<file path="config.mk">
export PLATFORM = ihp-sg13g2
export DESIGN_NAME = mem_bridge_flat
export DESIGN_NICKNAME = d
export VERILOG_FILES = /design/src/rtl/mem_bridge_pkg.sv /design/src/rtl/mem_bridge_if.sv /design/src/rtl/mem_bridge_watchdog.sv /design/src/rtl/mem_bridge.sv /design/src/flat_wrapper.sv
export SDC_FILE = /design/constraint.sdc
export NUM_CORES = 1
export LEC_CHECK = 0
export BUFFER_PORTS_ARGS = -buffer_cell sg13g2_buf_2
export CAP_MARGIN = 20
export CORE_MARGIN = 30
export CORE_UTILIZATION = 46
export CTS_BUF_LIST = sg13g2_buf_8
export DETAILED_ROUTE_END_ITERATION = 6
export GPL_TIMING_DRIVEN = 0
export PLACE_DENSITY = 0.77
export SETUP_SLACK_MARGIN = 0.05
export SKIP_CTS_REPAIR_TIMING = 1
export SYNTH_ARGS = -nofsm -noshare
export SYNTH_HDL_FRONTEND = slang
export SYNTH_SLANG_ARGS = --single-unit
</file>
<file path="constraint.sdc">
create_clock -name clk -period 1.05 [get_ports clk]
set_clock_uncertainty 0.15 [all_clocks]
set_input_delay 0.105 -clock clk [delete_from_list [all_inputs] [get_ports clk]]
set_output_delay 0.105 -clock clk [all_outputs]
set_load 0.005 [all_outputs]
</file>
<file path="src/rtl/mem_bridge_pkg.sv">
// Shared types and constants for the mem_bridge memory-side stage.
// The optional timeout watchdog is enabled with MEM_BRIDGE_TIMEOUT_EN.
package mem_bridge_pkg;

  typedef enum logic [1:0] {
    IDLE      = 2'd0,
    REQ       = 2'd1,
    WAIT_RESP = 2'd2,
    DONE      = 2'd3
  } state_e;

  localparam int XLEN_DEF   = 32;
  localparam int ADDR_W_DEF = 32;

  localparam logic [31:0] TIMEOUT_DATA = 32'h0;

endpackage

</file>
<file path="src/rtl/mem_bridge_if.sv">
// Valid/ready request plus response-valid bus toward memory.
// master = bridge side, slave = memory side.
interface mem_bridge_if #(
  parameter int XLEN   = 32,
  parameter int ADDR_W = 32
);

  logic              valid;
  logic              ready;
  logic              we;
  logic [ADDR_W-1:0] adr;
  logic [XLEN-1:0]   wdata;
  logic              rvalid;
  logic [XLEN-1:0]   rdata;

  modport master (
    output valid, we, adr, wdata,
    input  ready, rvalid, rdata
  );

  modport slave (
    input  valid, we, adr, wdata,
    output ready, rvalid, rdata
  );

endinterface

</file>
<file path="src/rtl/mem_bridge_watchdog.sv">
// Cycle watchdog for the bridge: counts REQ/WAIT_RESP cycles.
// Only built when MEM_BRIDGE_TIMEOUT_EN is defined.
`ifdef MEM_BRIDGE_TIMEOUT_EN
module bridge_watchdog #(
  parameter int TIMEOUT = 255
) (
  input  logic clk,
  input  logic reset,
  input  logic start_i,
  input  logic run_i,
  output logic expire_o
);

  localparam int CW = $clog2(TIMEOUT + 1);

  logic [CW-1:0] cnt_q;
  logic [CW-1:0] cnt_d;

  always_comb begin
    cnt_d = cnt_q;
    if (start_i)
      cnt_d = '0;
    else if (run_i)
      cnt_d = cnt_q + 1'b1;
  end

  always_ff @(posedge clk) begin
    if (reset)
      cnt_q <= '0;
    else
      cnt_q <= cnt_d;
  end

  // Fires in the TIMEOUT-th busy cycle so the FSM lands in DONE next.
  assign expire_o = run_i && (cnt_q == CW'(TIMEOUT - 1));

endmodule
`endif

</file>
<file path="src/rtl/mem_bridge.sv">
// Core-to-memory bridge: latches one access, runs valid/ready + rvalid.
// MEM_BRIDGE_TIMEOUT_EN adds a watchdog abort with sticky bus_err.
module mem_bridge
  import mem_bridge_pkg::*;
#(
  parameter int XLEN    = XLEN_DEF,
  parameter int ADDR_W  = ADDR_W_DEF,
  parameter int TIMEOUT = 255
) (
  input  logic              clk,
  input  logic              reset,
  input  logic              core_req,
  input  logic              core_we,
  input  logic [ADDR_W-1:0] core_adr,
  input  logic [XLEN-1:0]   core_wdata,
  output logic [XLEN-1:0]   core_rdata,
  output logic              core_stall,
  mem_bridge_if.master      mem,
  output logic              bus_err
);

  state_e            state_q;
  logic              valid_q;
  logic              we_q;
  logic [ADDR_W-1:0] adr_q;
  logic [XLEN-1:0]   wdata_q;
  logic [XLEN-1:0]   rdata_q;
  logic              err_q;
  logic              expire;
  logic              busy;

  assign busy = (state_q == REQ) || (state_q == WAIT_RESP);

`ifdef MEM_BRIDGE_TIMEOUT_EN
  bridge_watchdog #(
    .TIMEOUT (TIMEOUT)
  ) u_wdog (
    .clk      (clk),
    .reset    (reset),
    .start_i  ((state_q == IDLE) && core_req),
    .run_i    (busy),
    .expire_o (expire)
  );
`else
  assign expire = 1'b0;
`endif

  always_ff @(posedge clk) begin
    if (reset) begin
      state_q <= IDLE;
      valid_q <= 1'b0;
      we_q    <= 1'b0;
      adr_q   <= '0;
      wdata_q <= '0;
      rdata_q <= '0;
      err_q   <= 1'b0;
    end else begin
      unique case (state_q)
        IDLE: begin
          if (core_req) begin
            state_q <= REQ;
            valid_q <= 1'b1;
            we_q    <= core_we;
            adr_q   <= core_adr;
            wdata_q <= core_wdata;
          end
        end
        REQ: begin
          if (mem.ready) begin
            valid_q <= 1'b0;
            state_q <= we_q ? DONE : WAIT_RESP;
          end else if (expire) begin
            valid_q <= 1'b0;
            state_q <= DONE;
            err_q   <= 1'b1;
            if (!we_q)
              rdata_q <= XLEN'(TIMEOUT_DATA);
          end
        end
        WAIT_RESP: begin
          if (mem.rvalid) begin
            rdata_q <= mem.rdata;
            state_q <= DONE;
          end else if (expire) begin
            state_q <= DONE;
            err_q   <= 1'b1;
            rdata_q <= XLEN'(TIMEOUT_DATA);
          end
        end
        DONE: state_q <= IDLE;
        default: state_q <= IDLE;
      endcase
    end
  end

  // Stall follows the request while reset is held, whatever the state.
  assign core_stall = core_req && (reset || (state_q != DONE));
  assign core_rdata = rdata_q;
  assign bus_err    = err_q;
  assign mem.valid  = valid_q;
  assign mem.we     = we_q;
  assign mem.adr    = adr_q;
  assign mem.wdata  = wdata_q;

endmodule
</file>
<file path="src/flat_wrapper.sv">
// flat-port wrapper written by rule: the top's interface ports become plain ports
module mem_bridge_flat import mem_bridge_pkg::*;
#(
  parameter int XLEN    = XLEN_DEF,
  parameter int ADDR_W  = ADDR_W_DEF,
  parameter int TIMEOUT = 255
)
  (clk, reset, core_req, core_we, core_adr, core_wdata, core_rdata, core_stall, bus_err, mem_valid, mem_we, mem_adr, mem_wdata, mem_ready, mem_rvalid, mem_rdata);
  mem_bridge_if #(.XLEN(XLEN), .ADDR_W(ADDR_W)) mem_i ();
  input  logic clk;
  input  logic reset;
  input  logic core_req;
  input  logic core_we;
  input  logic [ADDR_W-1:0] core_adr;
  input  logic [XLEN-1:0] core_wdata;
  output logic [XLEN-1:0] core_rdata;
  output logic core_stall;
  output logic bus_err;
  output wire logic [$bits(mem_i.valid)-1:0] mem_valid;
  output wire logic [$bits(mem_i.we)-1:0] mem_we;
  output wire logic [$bits(mem_i.adr)-1:0] mem_adr;
  output wire logic [$bits(mem_i.wdata)-1:0] mem_wdata;
  input wire logic [$bits(mem_i.ready)-1:0] mem_ready;
  input wire logic [$bits(mem_i.rvalid)-1:0] mem_rvalid;
  input wire logic [$bits(mem_i.rdata)-1:0] mem_rdata;
  assign mem_valid = mem_i.valid;
  assign mem_we = mem_i.we;
  assign mem_adr = mem_i.adr;
  assign mem_wdata = mem_i.wdata;
  assign mem_i.ready = mem_ready;
  assign mem_i.rvalid = mem_rvalid;
  assign mem_i.rdata = mem_rdata;
  mem_bridge #(.XLEN(XLEN), .ADDR_W(ADDR_W), .TIMEOUT(TIMEOUT)) u_core (.clk(clk), .reset(reset), .core_req(core_req), .core_we(core_we), .core_adr(core_adr), .core_wdata(core_wdata), .core_rdata(core_rdata), .core_stall(core_stall), .mem(mem_i), .bus_err(bus_err));
endmodule
</file>
==> After elaboration in Yosys (flattened, before gate mapping) <==
Index checks and enable logic that the tools add are counted.
{ "op_classes": {"reduce_logical": 8, "eq_ne": 7, "muxes": 9} }
{ "op_table": {"columns": ["operator", "count"], "rows": [
  ["32-bit two-way mux", 1],
  ["2-bit inequality test (second input constant)", 4],
  ["2-bit case mux with 4 select lines", 1],
  ["2-bit two-way mux", 3],
  ["3-bit AND reduction", 2],
  ["2-bit equality test (second input constant)", 2],
  ["2-bit AND reduction", 2],
  ["1-bit two-way mux", 3],
  ["2-bit by 1-bit equality test with 1-bit output (second input constant)", 1],
  ["2-bit logical NOT", 1],
  ["1-bit case mux with 2 select lines", 1],
  ["2-bit nonzero test", 1],
  ["1-bit logical AND", 1],
  ["1-bit logical OR", 1]
]} }
{ "word_totals": {"input_bits": 102, "reg_bits": 100, "word_cells": 30, "output_inout_bits": 100} }

==> Longest topological paths before layout <==
Gate-level depths: netlist of the first run.
{ "logic_depth": {"depth_word": 3, "depth_mapped": 6, "depth_no_buf": 3} }

==> Worst setup path before layout of the first run <==
OpenSTA, ideal clock, no wires.
{ "synth_timing": {"path_type": "register -> register", "from": "register u_core.state_q[0]", "to": "register u_core.rdata_q[0] (netlist: u_core.core_rdata[0])", "slack_ns": -0.018, "arrival_time_ns": 0.801, "required_time_ns": 0.783, "setup_ns": 0.117, "synth_period_minus_slack_ns": 1.068, "path_stages_with_launch": 7, "path_buffers": 3, "cell_sequence": "dfrbpq_1 -> buf_16 -> nand3b_1 -> buf_8 -> buf_16 -> mux2_1 -> and2_1"} }
{ "synth_between": {"elab_chain_len": 2} }
{ "synth_lines": {"columns": ["element", "line", "rtl"], "rows": [
  ["start: declaration", "mem_bridge.sv:22", "state_e state_q;"],
  ["start signal: assignment", "mem_bridge.sv:71", "state_q <= we_q ? DONE : WAIT_RESP;"],
  ["2-bit equality test", null, null],
  ["2-bit AND reduction (no line)", null, null],
  ["end signal: assignment", "mem_bridge.sv:77", "rdata_q <= XLEN'(TIMEOUT_DATA);"],
  ["end signal: assignment", "mem_bridge.sv:82", "rdata_q <= mem.rdata;"],
  ["end signal: assignment", "mem_bridge.sv:87", "rdata_q <= XLEN'(TIMEOUT_DATA);"],
  ["end: declaration", "mem_bridge.sv:27", "logic [XLEN-1:0] rdata_q;"]
]} }
No other way between the ends.
A chain may end at the register's enable or synchronous reset.

==> Worst setup path after layout of the first run <==
{ "layout_timing": {"from": "register u_core.state_q[0]", "to": "register u_core.rdata_q[31] (netlist: u_core.core_rdata[31])"} }
The elaborated chain is that of the path after synthesis.

==> results of run 1 <==
## cell families (layout without fill, tap and decap cells)
family / after synthesis / count (layout)
AOI/OAI and AO/OA: 5 / 5
buffers and inverters: 34 / 395
DFF: 100 / 100
muxes: 98 / 98
other: 2 / 101
and+or+nand+nor: 170 / 170
## worst min-delay path: cells and delay by family
kind | cells | cell delay [ns]
buffers and inverters | 1 | 0.06
multiplexers | 1 | 0.11
AND/OR/NAND/NOR | 1 | 0.07
## final cells by class
type	instances	area, um2
multi-input cells	273	3390
tie cells	101	733
clock inverters	12	65.3
plain buffers	31	621
fillers	719	4620
repair buffers	332	4060
flip-flops and latches	100	4900
inverters	3	21.8
clock buffers	17	401
## worst paths after layout
kind / startpoint / end
min: mem_rdata[24] / u_core.core_rdata[24]
max: u_core.state_q[0] / u_core.core_rdata[31]
min reg2reg: u_core.mem.valid / u_core.mem.valid
max reg2reg: u_core.state_q[0] / u_core.core_rdata[31]
## stage by stage
step | setup slack, ns | instances
floorplan | -0.00320 | 508
global placement | -0.0479 | 707
detailed placement | -0.631 | 734
CTS | -0.646 | 763
global route | -0.201 | 869
finish | -0.154 | 869
## state kept, by name, indices dropped and copies added, names as in the netlist
signal             cells
u_core.core_rdata     32
u_core.mem.wdata      32
u_core.mem.valid       1
u_core.mem.adr        32
u_core.state_q         2
u_core.mem.we          1
## where the power goes
part	switching, mW	internal, mW
combinational	0.490	0.995
clock	0.976	1.22
sequential	0.0769	5.44
total	1.54	7.65
## per-layer routing
| layer | share of wire, % | vias to the layer above | wire length, um |
|---|---|---|---|
| Metal3 | 41 | 80 | 10700 |
| Metal2 | 57 | 2026 | 14800 |
| Metal1 | - | 2228 | - |
| Metal5 | 0.054 | - | 14 |
| Metal4 | 1.7 | 2 | 454 |
## Yosys cell counts, drive strengths merged
library cell,instances,area share (%)
nor2,2,0.16
inv,3,0.21
nand2,1,0.082
tielo,1,0.082
nand3b,1,0.14
nor3,1,0.18
buf,31,5.9
nor2b,131,13
a21oi,3,0.31
and2,33,3.4
nor4,1,0.12
mux2,98,20
o21ai,2,0.21
dfrbpq,100,55
tiehi,1,0.082
==> insert_results.sql, run 1 <==
INSERT INTO impl_metrics (metric_group, metric, value, unit) VALUES
('worst_setup_path', 'timing.critical_path.max_delay_family', 'buffers and inverters', ''),
('placement', 'gp_congestion', '0.596', ''),
('grt', 'number_of_antenna_violations_at_the_first_check_in_global_routing', '0', ''),
('sta', 'setup_slack_after_layout', '-0.154', 'ns'),
('drt', 'drt_drc_violations_left', '0', ''),
('clocking', 'cts_root_buffer', 'buf_8', ''),
('worst_setup_path', 'crit_slowest_cell', 'dfrbpq_2', ''),
('sta', 'layout_worst_path_cycle_share', '115', '%'),
('worst_setup_path', 'critPathRequiredTime', '1.01', 'ns'),
('drt', 'initialDrtViolationCount', '319', ''),
('worst_setup_path', 'worstPathBufferInverterCount', '4', ''),
('synth', 'fraction_of_the_mapped_netlist_area_in_compound_gates', '0.513', '%'),
('sta', 'report.final.setup_viol', '92', ''),
('synth', 'syn_avg_cell_area', '21.6', 'um2'),
('layout', 'finish.net_count', '961', ''),
('worst_setup_path', 'worst-r2r-setup-slack', '-0.15', 'ns'),
('power', 'leakagePower', '440', 'nW'),
('die', 'core.rowCount', '36', ''),
('sta', 'drv_fanout', '1', ''),
('drt', 'antenna_violating_nets_post_route', '0', ''),
('grt', 'first_global_vias', '4069', ''),
('sta', 'period_minus_slack', '1.20', 'ns'),
('sta', 'setup_tns_final', '-9.74', 'ns'),
('drt', 'vias', '4336', ''),
('synth', 'post_synth_and_or_nand_nor_area_fraction', '17.5', '%'),
('drt', 'post_drt_wl_per_cell', '29.9', 'um'),
('worst_setup_path', 'setup.worst_path.end_class', 'flip-flop', ''),
('die', 'core_region_area', '18800', 'um2'),
('synth', 'yosysUniqueCellTypes', '21', ''),
('grt', 'grt_overflow', '0', ''),
('clocking', 'cts.clk_slew.worst_paths', '0.03', 'ns'),
('placement', 'placement.cell_area', '11600', 'um2'),
('drt', 'detailedRoute.firstPassIterationCount', '4', ''),
('worst_setup_path', 'worstRegToRegCells', '7', ''),
('placement', 'dpl.hpwl', '18.6', 'mm'),
('outcome', 'outcome', 'finished with violations', ''),
('sta', 'holdWs', '0.000923', 'ns'),
('sta', 'max_slew_margin', '92.6', '%'),
('clocking', 'clockBufferDepth', '2', ''),
('synth', 'synth_xor_xnor_area_share', '0', '%'),
('synth', 'ys_warn_count', '1', ''),
('placement', 'buffer_ports.inserted', '199', ''),
('worst_setup_path', 'timing.critical_path.arrival', '1.16', 'ns'),
('synth', 'ff_latch_count_synth', '100', ''),
('outcome', 'failed_checks', 'max-fanout violations, negative setup slack', ''),
('worst_hold_path', 'worstHoldPathCells', '3', ''),
('synth', 'synthesis.instances', '409', ''),
('layout', 'layout-drive-gt1-share', '30.3', '%'),
('grt', 'top_usage_layer', 'Metal2', ''),
('die', 'start_util', '47.0', '%'),
('sta', 'clock.fmax', '831', 'MHz'),
('clocking', 'cts_made_buffers', '17', ''),
('power', 'power.ir.vdd_worst', '0.00711', 'V'),
('worst_hold_path', 'hold_path.class', 'in2reg', ''),
('sta', 'finalMaxSlewViolations', '0', ''),
('clocking', 'clock_latency_late_sink', '0.23', 'ns'),
('synth', 'yosysSeqAreaShare', '55.5', '%'),
('sta', 'grt_setup_unrepaired', 'yes', ''),
('layout', 'final_common_cell', 'buf_2', ''),
('worst_setup_path', 'critical_path.most_common_cell', 'buf_16', ''),
('worst_setup_path', 'path_cells', 'buf_16 -> nand3b_1 -> buf_8 -> buf_16 -> buf_16 -> mux2_1 -> and2_1', ''),
('drt', 'drt-vias-per-instance', '4.99', ''),
('job', 'cap_violations', '0', ''),
('layout', 'most_frequent_cells_in_the_layout', 'buf_2, nor2b_1, tiehi', ''),
('power', 'power.density_cell_area', '648', 'nW/um2'),
('grt', 'first_pass_grt_wire_length', '31.4', 'mm'),
('clocking', 'clock_tree.htree_level_count', '4', ''),
('grt', 'globalRoutemetal3Util', '12.1', '%'),
('worst_setup_path', 'setup.worst_path.class', 'reg2reg', ''),
('die', 'taps', '0', ''),
('grt', 'grt.metal4_usage', '0', '%');
(Power assumes the default switching activity.)
==> run 2, diff against run 1 <==
CORE_ASPECT_RATIO = 1.5   (was default)
MAX_ROUTING_LAYER = Metal4   (was default)
SLEW_MARGIN = 20   (was default)
==> run 2 against run 1 <==
Against the previous run: the flow finishes with violations (negative hold slack, max-fanout violations, negative setup slack); sequential power about the same; sequential share of layout area about the same; routed wire length increased by 2.3%; via count decreased by 0.69%; cell count unchanged; final area about the same; hold slack got worse by 0.0063 ns; global-route usage increased by 2.9 points; clock-buffer cell count unchanged; clock power about the same; first-iteration DRC count decreased by 27%; critical endpoint is now u_core.core_rdata[15]; largest cell class unchanged; highest routed layer is now Metal4.
==> insert_results.sql, run 2 (same netlist as run 1, synthesis figures left out) <==
INSERT INTO impl_metrics (metric_group, metric, value, unit) VALUES
('sta', 'period_minus_slack', '1.20', 'ns'),
('worst_hold_path', 'hold_path.class', 'in2reg', ''),
('drt', 'post_drt_wl_per_cell', '30.6', 'um'),
('sta', 'report.final.hold_viol_count', '1', ''),
('worst_setup_path', 'critical_path.most_common_cell', 'buf_16', ''),
('power', 'total_power', '9.21', 'mW'),
('clocking', 'cts_made_buffers', '17', ''),
('worst_setup_path', 'setup.worst_path.class', 'reg2reg', ''),
('clocking', 'cts_root_buffer', 'buf_8', ''),
('sta', 'finalMaxSlewViolations', '0', ''),
('sta', 'tightest_slew', '0.200', 'ns'),
('grt', 'grt_overflow', '0', ''),
('sta', 'grt_setup_unrepaired', 'yes', ''),
('sta', 'clock.fmax', '836', 'MHz'),
('layout', 'layout-drive-gt1-share', '30.6', '%'),
('worst_setup_path', 'path_cells', 'buf_16 -> nand3b_1 -> buf_8 -> buf_16 -> buf_16 -> mux2_1 -> and2_1', ''),
('worst_setup_path', 'worstRegToRegCells', '7', ''),
('job', 'cap_violations', '0', ''),
('drt', 'detail_route.wirelength', '26.6', 'mm'),
('layout', 'finish.net_count', '958', ''),
('placement', 'buffer_ports.inserted', '199', ''),
('placement', 'placement.cell_area', '11600', 'um2'),
('placement', 'gp_congestion', '0.753', ''),
('worst_setup_path', 'timing.critical_path.from_type', 'flip-flop', ''),
('power', 'power.ir.vdd_worst', '0.00998', 'V'),
('drt', 'drt_drc_violations_left', '0', ''),
('sta', 'holdWs', '-0.00542', 'ns'),
('drt', 'drt-vias-per-instance', '4.96', ''),
('layout', 'multi_input_area', '3410', 'um2'),
('worst_setup_path', 'worst-r2r-setup-slack', '-0.15', 'ns'),
('die', 'die_w', '173', 'um'),
('grt', 'first_pass_grt_wire_length', '31.9', 'mm'),
('die', 'io_pins', '202', ''),
('worst_setup_path', 'timing.critical_path.max_delay_family', 'buffers and inverters', ''),
('clocking', 'cts.clk_slew.worst_paths', '0.03', 'ns'),
('layout', 'final_common_cell', 'buf_2', ''),
('sta', 'layout_worst_path_cycle_share', '114', '%'),
('grt', 'grt_start_max_net_pins', '17', ''),
('worst_hold_path', 'worstHoldPathCells', '3', ''),
('worst_setup_path', 'regToRegStartpoint', 'u_core.state_q[0]', ''),
('grt', 'first_global_vias', '4127', ''),
('grt', 'grt_util_all_layers', '10.3', '%'),
('clocking', 'clock_latency_late_sink', '0.23', 'ns'),
('power', 'leakagePower', '433', 'nW'),
('worst_setup_path', 'timing.critical_path.arrival', '1.16', 'ns'),
('outcome', 'failed_checks', 'negative hold slack, max-fanout violations, negative setup slack', ''),
('die', 'chipHeight', '230', 'um'),
('layout', 'end_of_flow_core_utilization', '75.6', '%'),
('sta', 'setup_slack_after_layout', '-0.145', 'ns'),
('worst_hold_path', 'worstHoldStart', 'mem_rdata[18]', ''),
('layout', 'num_antenna_cells', '0', ''),
('drt', 'detailedRoute.firstPassIterationCount', '4', ''),
('worst_setup_path', 'setup.worst_path.end_class', 'flip-flop', ''),
('worst_setup_path', 'reg2reg_to', 'u_core.core_rdata[15]', ''),
('grt', 'number_of_antenna_violations_at_the_first_check_in_global_routing', '0', ''),
('sta', 'max_slew_margin', '92.0', '%'),
('worst_setup_path', 'critPathMaxFanout', '8', ''),
('layout', 'register_area', '4900', 'um2'),
('drt', 'initialDrtViolationCount', '233', ''),
('drt', 'vias', '4306', ''),
('die', 'floorplan.die_area', '39800', 'um2'),
('layout', 'final_cell_area', '14200', 'um2'),
('clocking', 'clock_tree.htree_level_count', '4', ''),
('worst_setup_path', 'critical-path-max-stage-delay', '0.20', 'ns'),
('layout', 'fill_cells', '731', ''),
('worst_setup_path', 'critPathRequiredTime', '1.01', 'ns'),
('die', 'core_region_area', '18800', 'um2'),
('sta', 'drv_fanout', '1', ''),
('worst_hold_path', 'holdPathEnd', 'u_core.core_rdata[18]', ''),
('die', 'core.rowCount', '44', ''),
('sta', 'setup_tns_final', '-8.68', 'ns'),
('clocking', 'clockBufferDepth', '2', ''),
('worst_setup_path', 'worstPathBufferInverterCount', '4', ''),
('worst_setup_path', 'crit_slowest_cell', 'dfrbpq_2', ''),
('clocking', 'clock_sink_count', '100', ''),
('placement', 'dpl.hpwl', '18.7', 'mm'),
('layout', 'most_frequent_cells_in_the_layout', 'buf_2, nor2b_1, tiehi', ''),
('die', 'start_util', '47.1', '%'),
('drt', 'antenna_violating_nets_post_route', '0', ''),
('power', 'power.density_cell_area', '649', 'nW/um2'),
('die', 'taps', '0', ''),
('clocking', 'tritoncts_clock_tree', 'done', ''),
('sta', 'report.final.setup_viol', '92', ''),
('outcome', 'outcome', 'finished with violations', ''),
('layout', 'area_growth', '60.5', '%');
==> run 2: where the power goes <==
group	switching [mW]	internal, mW	total (mW)
Combinational	0.500	0.985	1.49
Clock	0.980	1.22	2.20
Sequential	0.0782	5.44	5.52
Total	1.56	7.65	9.21
==> run 2: metal layers <==
layer | vias up | wire length [um] | GRT usage, %
Metal1 | 2220 | - | -
Metal2 | 2003 | 15000 | 18.9
Metal3 | 83 | 10900 | 11.6
Metal4 | 0 | 648 | 0.114
Metal5 | - | 0 | -
==> run 2: how the worst max path moves through the flow <==
stage | start | slack (ns) | endpoint | depth (start not counted)
after global placement | u_core.state_q[0] | -0.04 | u_core.core_rdata[25] | 6
after global routing | u_core.state_q[0] | -0.19 | u_core.mem.wdata[1] | 7
final | u_core.state_q[0] | -0.15 | u_core.core_rdata[15] | 7
after detailed placement | u_core.state_q[0] | -0.60 | u_core.mem.wdata[26] | 7
after floorplan | u_core.state_q[0] | -0.003 | u_core.core_rdata[0] | 6
after CTS | u_core.state_q[0] | -0.62 | u_core.mem.wdata[26] | 7
==> run 2: final cells by class <==
type | count | share of cell area [%]
flip-flops and latches | 100 | 34.6
repair buffers | 329 | 28.4
multi-input cells | 273 | 24.0
tie cells | 101 | 5.17
plain buffers | 31 | 4.31
clock buffers | 17 | 2.83
clock inverters | 15 | 0.576
inverters | 3 | 0.154
==> run 2: worst register-to-register path, stage delays in order, from the launching register on <==
cell and delay [ns]:
dfrbpq_2 0.20, buf_16 0.08, nand3b_1 0.14, buf_8 0.13, buf_16 0.08, buf_16 0.08, mux2_1 0.14, and2_1 0.10
==> run 2: metrics by stage <==
step           worst slack [ns]  cells
5_1_grt                  -0.187    869
3_3_place_gp            -0.0366    707
6_report                 -0.145    869
4_1_cts                  -0.621    766
2_1_floorplan          -0.00320    508
3_5_place_dp             -0.599    734
==> run 3, diff against run 2 <==
SETUP_SLACK_MARGIN = 0.5   (was 0.05)
==> run 3 against run 2 <==
Against the previous run: the flow still finishes with violations (negative hold slack, max-fanout violations, negative setup slack); clock-buffer cell count did not move; final area fell by 3.5%; first-iteration DRC count fell by 30%; critical path depth did not move; register-to-register slack barely moved; non-clock buffer count fell by 49; highest routed layer unchanged; flip-flop and latch count did not move; cell count fell by 5.6%; combinational power fell by 4%; setup slack improved by 0.011 ns.
==> insert_results.sql, run 3 (same netlist as run 1, synthesis figures left out) <==
INSERT INTO impl_metrics (metric_group, metric, value, unit) VALUES
('sta', 'setup_tns_final', '-7.72', 'ns'),
('die', 'die_w', '173', 'um'),
('drt', 'metal4_length', '458', 'um'),
('drt', 'post_route_metal2_wirelength', '12.8', 'mm'),
('die', 'core.rowCount', '44', ''),
('clocking', 'cts_root_buffer', 'buf_8', ''),
('worst_setup_path', 'critical-path-max-stage-delay', '0.20', 'ns'),
('die', 'floorplan.die_area', '39800', 'um2'),
('sta', 'report.final.setup_viol', '95', ''),
('layout', 'finish.net_count', '909', ''),
('clocking', 'clock_sink_count', '100', ''),
('worst_setup_path', 'critPathRequiredTime', '1.01', 'ns'),
('clocking', 'cts.clk_slew.worst_paths', '0.03', 'ns'),
('layout', 'final_common_cell', 'buf_2', ''),
('grt', 'grt_util_all_layers', '10.4', '%'),
('power', 'power.net_switching', '1.53', 'mW'),
('drt', 'antenna_violating_nets_post_route', '0', ''),
('worst_setup_path', 'regToRegStartpoint', 'u_core.state_q[0]', ''),
('sta', 'period_minus_slack', '1.18', 'ns'),
('layout', 'final-instance-count-excl-fill', '820', ''),
('outcome', 'failed_checks', 'negative hold slack, max-fanout violations, negative setup slack', ''),
('clocking', 'cts_made_buffers', '17', ''),
('die', 'taps', '0', ''),
('layout', 'end_of_flow_core_utilization', '72.9', '%'),
('worst_setup_path', 'reg2reg_to', 'u_core.core_rdata[2]', ''),
('layout', 'fill_cells', '777', ''),
('worst_setup_path', 'path_cells', 'buf_16 -> nand3b_1 -> buf_8 -> buf_16 -> buf_8 -> mux2_1 -> and2_1', ''),
('sta', 'max_slew_margin', '93.1', '%'),
('power', 'cell_internal_pwr', '7.66', 'mW'),
('worst_hold_path', 'holdPathEnd', 'u_core.mem.valid', ''),
('job', 'cap_violations', '0', ''),
('drt', 'drt-vias-per-instance', '4.70', ''),
('worst_setup_path', 'critPathMaxFanout', '6', ''),
('placement', 'buffer_ports.inserted', '199', ''),
('placement', 'dp.cells', '734', ''),
('die', 'core_region_area', '18800', 'um2'),
('grt', 'first_global_vias', '4104', ''),
('die', 'chipHeight', '230', 'um'),
('worst_setup_path', 'setup.worst_path.class', 'reg2reg', ''),
('layout', 'most_frequent_cells_in_the_layout', 'buf_2, nor2b_1, tiehi', ''),
('sta', 'tightest_slew', '0.173', 'ns'),
('sta', 'finalMaxSlewViolations', '0', ''),
('die', 'start_util', '47.1', '%'),
('die', 'io_pins', '202', ''),
('sta', 'layout_worst_path_cycle_share', '113', '%'),
('grt', 'first_pass_grt_wire_length', '32.0', 'mm'),
('drt', 'metal3_length', '9.76', 'mm'),
('sta', 'drv_fanout', '1', ''),
('power', 'leakagePower', '456', 'nW'),
('clocking', 'clock_latency_late_sink', '0.23', 'ns'),
('layout', 'area_growth', '54.9', '%'),
('drt', 'detailedRoute.firstPassIterationCount', '4', ''),
('placement', 'dpl.hpwl', '18.6', 'mm'),
('sta', 'report.final.hold_viol_count', '85', ''),
('grt', 'grt_start_max_net_pins', '17', ''),
('worst_setup_path', 'timing.critical_path.arrival', '1.15', 'ns'),
('clocking', 'tritoncts_clock_tree', 'done', ''),
('layout', 'layout-drive-gt1-share', '36.8', '%'),
('worst_setup_path', 'crit_slowest_cell', 'dfrbpq_2', ''),
('grt', 'number_of_antenna_violations_at_the_first_check_in_global_routing', '0', ''),
('drt', 'vias', '3857', ''),
('power', 'power.share.clock', '24.0', '%'),
('worst_setup_path', 'worstRegToRegCells', '7', ''),
('power', 'seqPwrFrac', '60.4', '%'),
('outcome', 'outcome', 'finished with violations', ''),
('clocking', 'clock_tree.htree_level_count', '4', ''),
('drt', 'post_drt_wl_per_cell', '28.1', 'um'),
('worst_hold_path', 'worstHoldStart', 'core_req', ''),
('sta', 'clock.fmax', '844', 'MHz'),
('layout', 'num_antenna_cells', '0', ''),
('placement', 'gp_congestion', '0.750', ''),
('drt', 'initialDrtViolationCount', '162', ''),
('drt', 'detail_route.wirelength', '23.0', 'mm'),
('worst_hold_path', 'worstHoldPathCells', '3', ''),
('power', 'power.ir.vdd_worst', '0.0102', 'V'),
('power', 'comb_power_share', '15.6', '%'),
('worst_setup_path', 'worst-r2r-setup-slack', '-0.13', 'ns'),
('worst_setup_path', 'timing.critical_path.from_type', 'flip-flop', ''),
('sta', 'setup_slack_after_layout', '-0.134', 'ns'),
('drt', 'drt_drc_violations_left', '0', ''),
('worst_hold_path', 'hold_path.class', 'in2reg', ''),
('clocking', 'clockBufferDepth', '2', ''),
('worst_setup_path', 'setup.worst_path.end_class', 'flip-flop', ''),
('power', 'power_switching_share', '16.6', '%'),
('sta', 'holdWs', '-0.0342', 'ns'),
('grt', 'grt_overflow', '0', ''),
('power', 'total_power', '9.19', 'mW'),
('sta', 'grt_setup_unrepaired', 'yes', ''),
('power', 'power.density_cell_area', '672', 'nW/um2');
-- run 3: changes by cell type in the layout (fill, tap and decap cells not counted), sizes merged --
cell | previous run | this run
buf | 287 | 328
dlygate4sd3 | 90 | 0
-- run 3: worst max path at each step --
stage | start | end | slack, ns
after floorplan | u_core.state_q[0] | u_core.core_rdata[0] | -0.003
after global placement | u_core.state_q[0] | u_core.mem.adr[25] | -0.08
after detailed placement | u_core.state_q[0] | u_core.mem.adr[18] | -0.74
after CTS | u_core.state_q[0] | u_core.mem.wdata[6] | -0.76
after global routing | u_core.state_q[0] | u_core.core_rdata[19] | -0.18
final | u_core.state_q[0] | u_core.core_rdata[2] | -0.13
-- run 3: power by group through the flow --
stage | Clock (mW) | Combinational, mW | Sequential [mW]
after global routing | 2.40 | 1.53 | 5.57
final | 2.20 | 1.43 | 5.56
after global placement | 0 | 1.07 | 5.55
after CTS | 2.26 | 1.13 | 5.51
after floorplan | 0 | 0.685 | 5.55
after detailed placement | 0 | 1.12 | 5.56
-- run 3: metal layers --
layer / global-route usage (%) / part of all wire (%) / up-vias
Metal2: 19.2 / 56 / 1680
Metal3: 11.6 / 42 / 48
Metal4: 0 / 2.0 / 0
Metal5: - / 0 / -
Metal1: - / - / 2129
-- run 3: layout make-up --
class	count	area, um2	share of cell area [%]
flip-flops and latches	100	4970	36.3
tie cells	101	733	5.36
repair buffers	280	3350	24.5
inverters	3	29.0	0.212
plain buffers	31	715	5.23
clock inverters	15	81.6	0.597
clock buffers	17	401	2.93
multi-input cells	273	3400	24.9
-- run 3: through the flow --
stage,setup slack [ns],instance area [um2]
after global routing,-0.176,13700
final,-0.134,13700
after detailed placement,-0.737,11800
after floorplan,-0.00320,9770
after global placement,-0.0756,11600
after CTS,-0.760,12300
-- run 3: worst max-delay path: cells and delay by family, from the launching register on --
family | cells | cell delay [ns]
buf+inv | 4 | 0.35
flops | 1 | 0.20
mux | 1 | 0.15
simple gates | 2 | 0.22
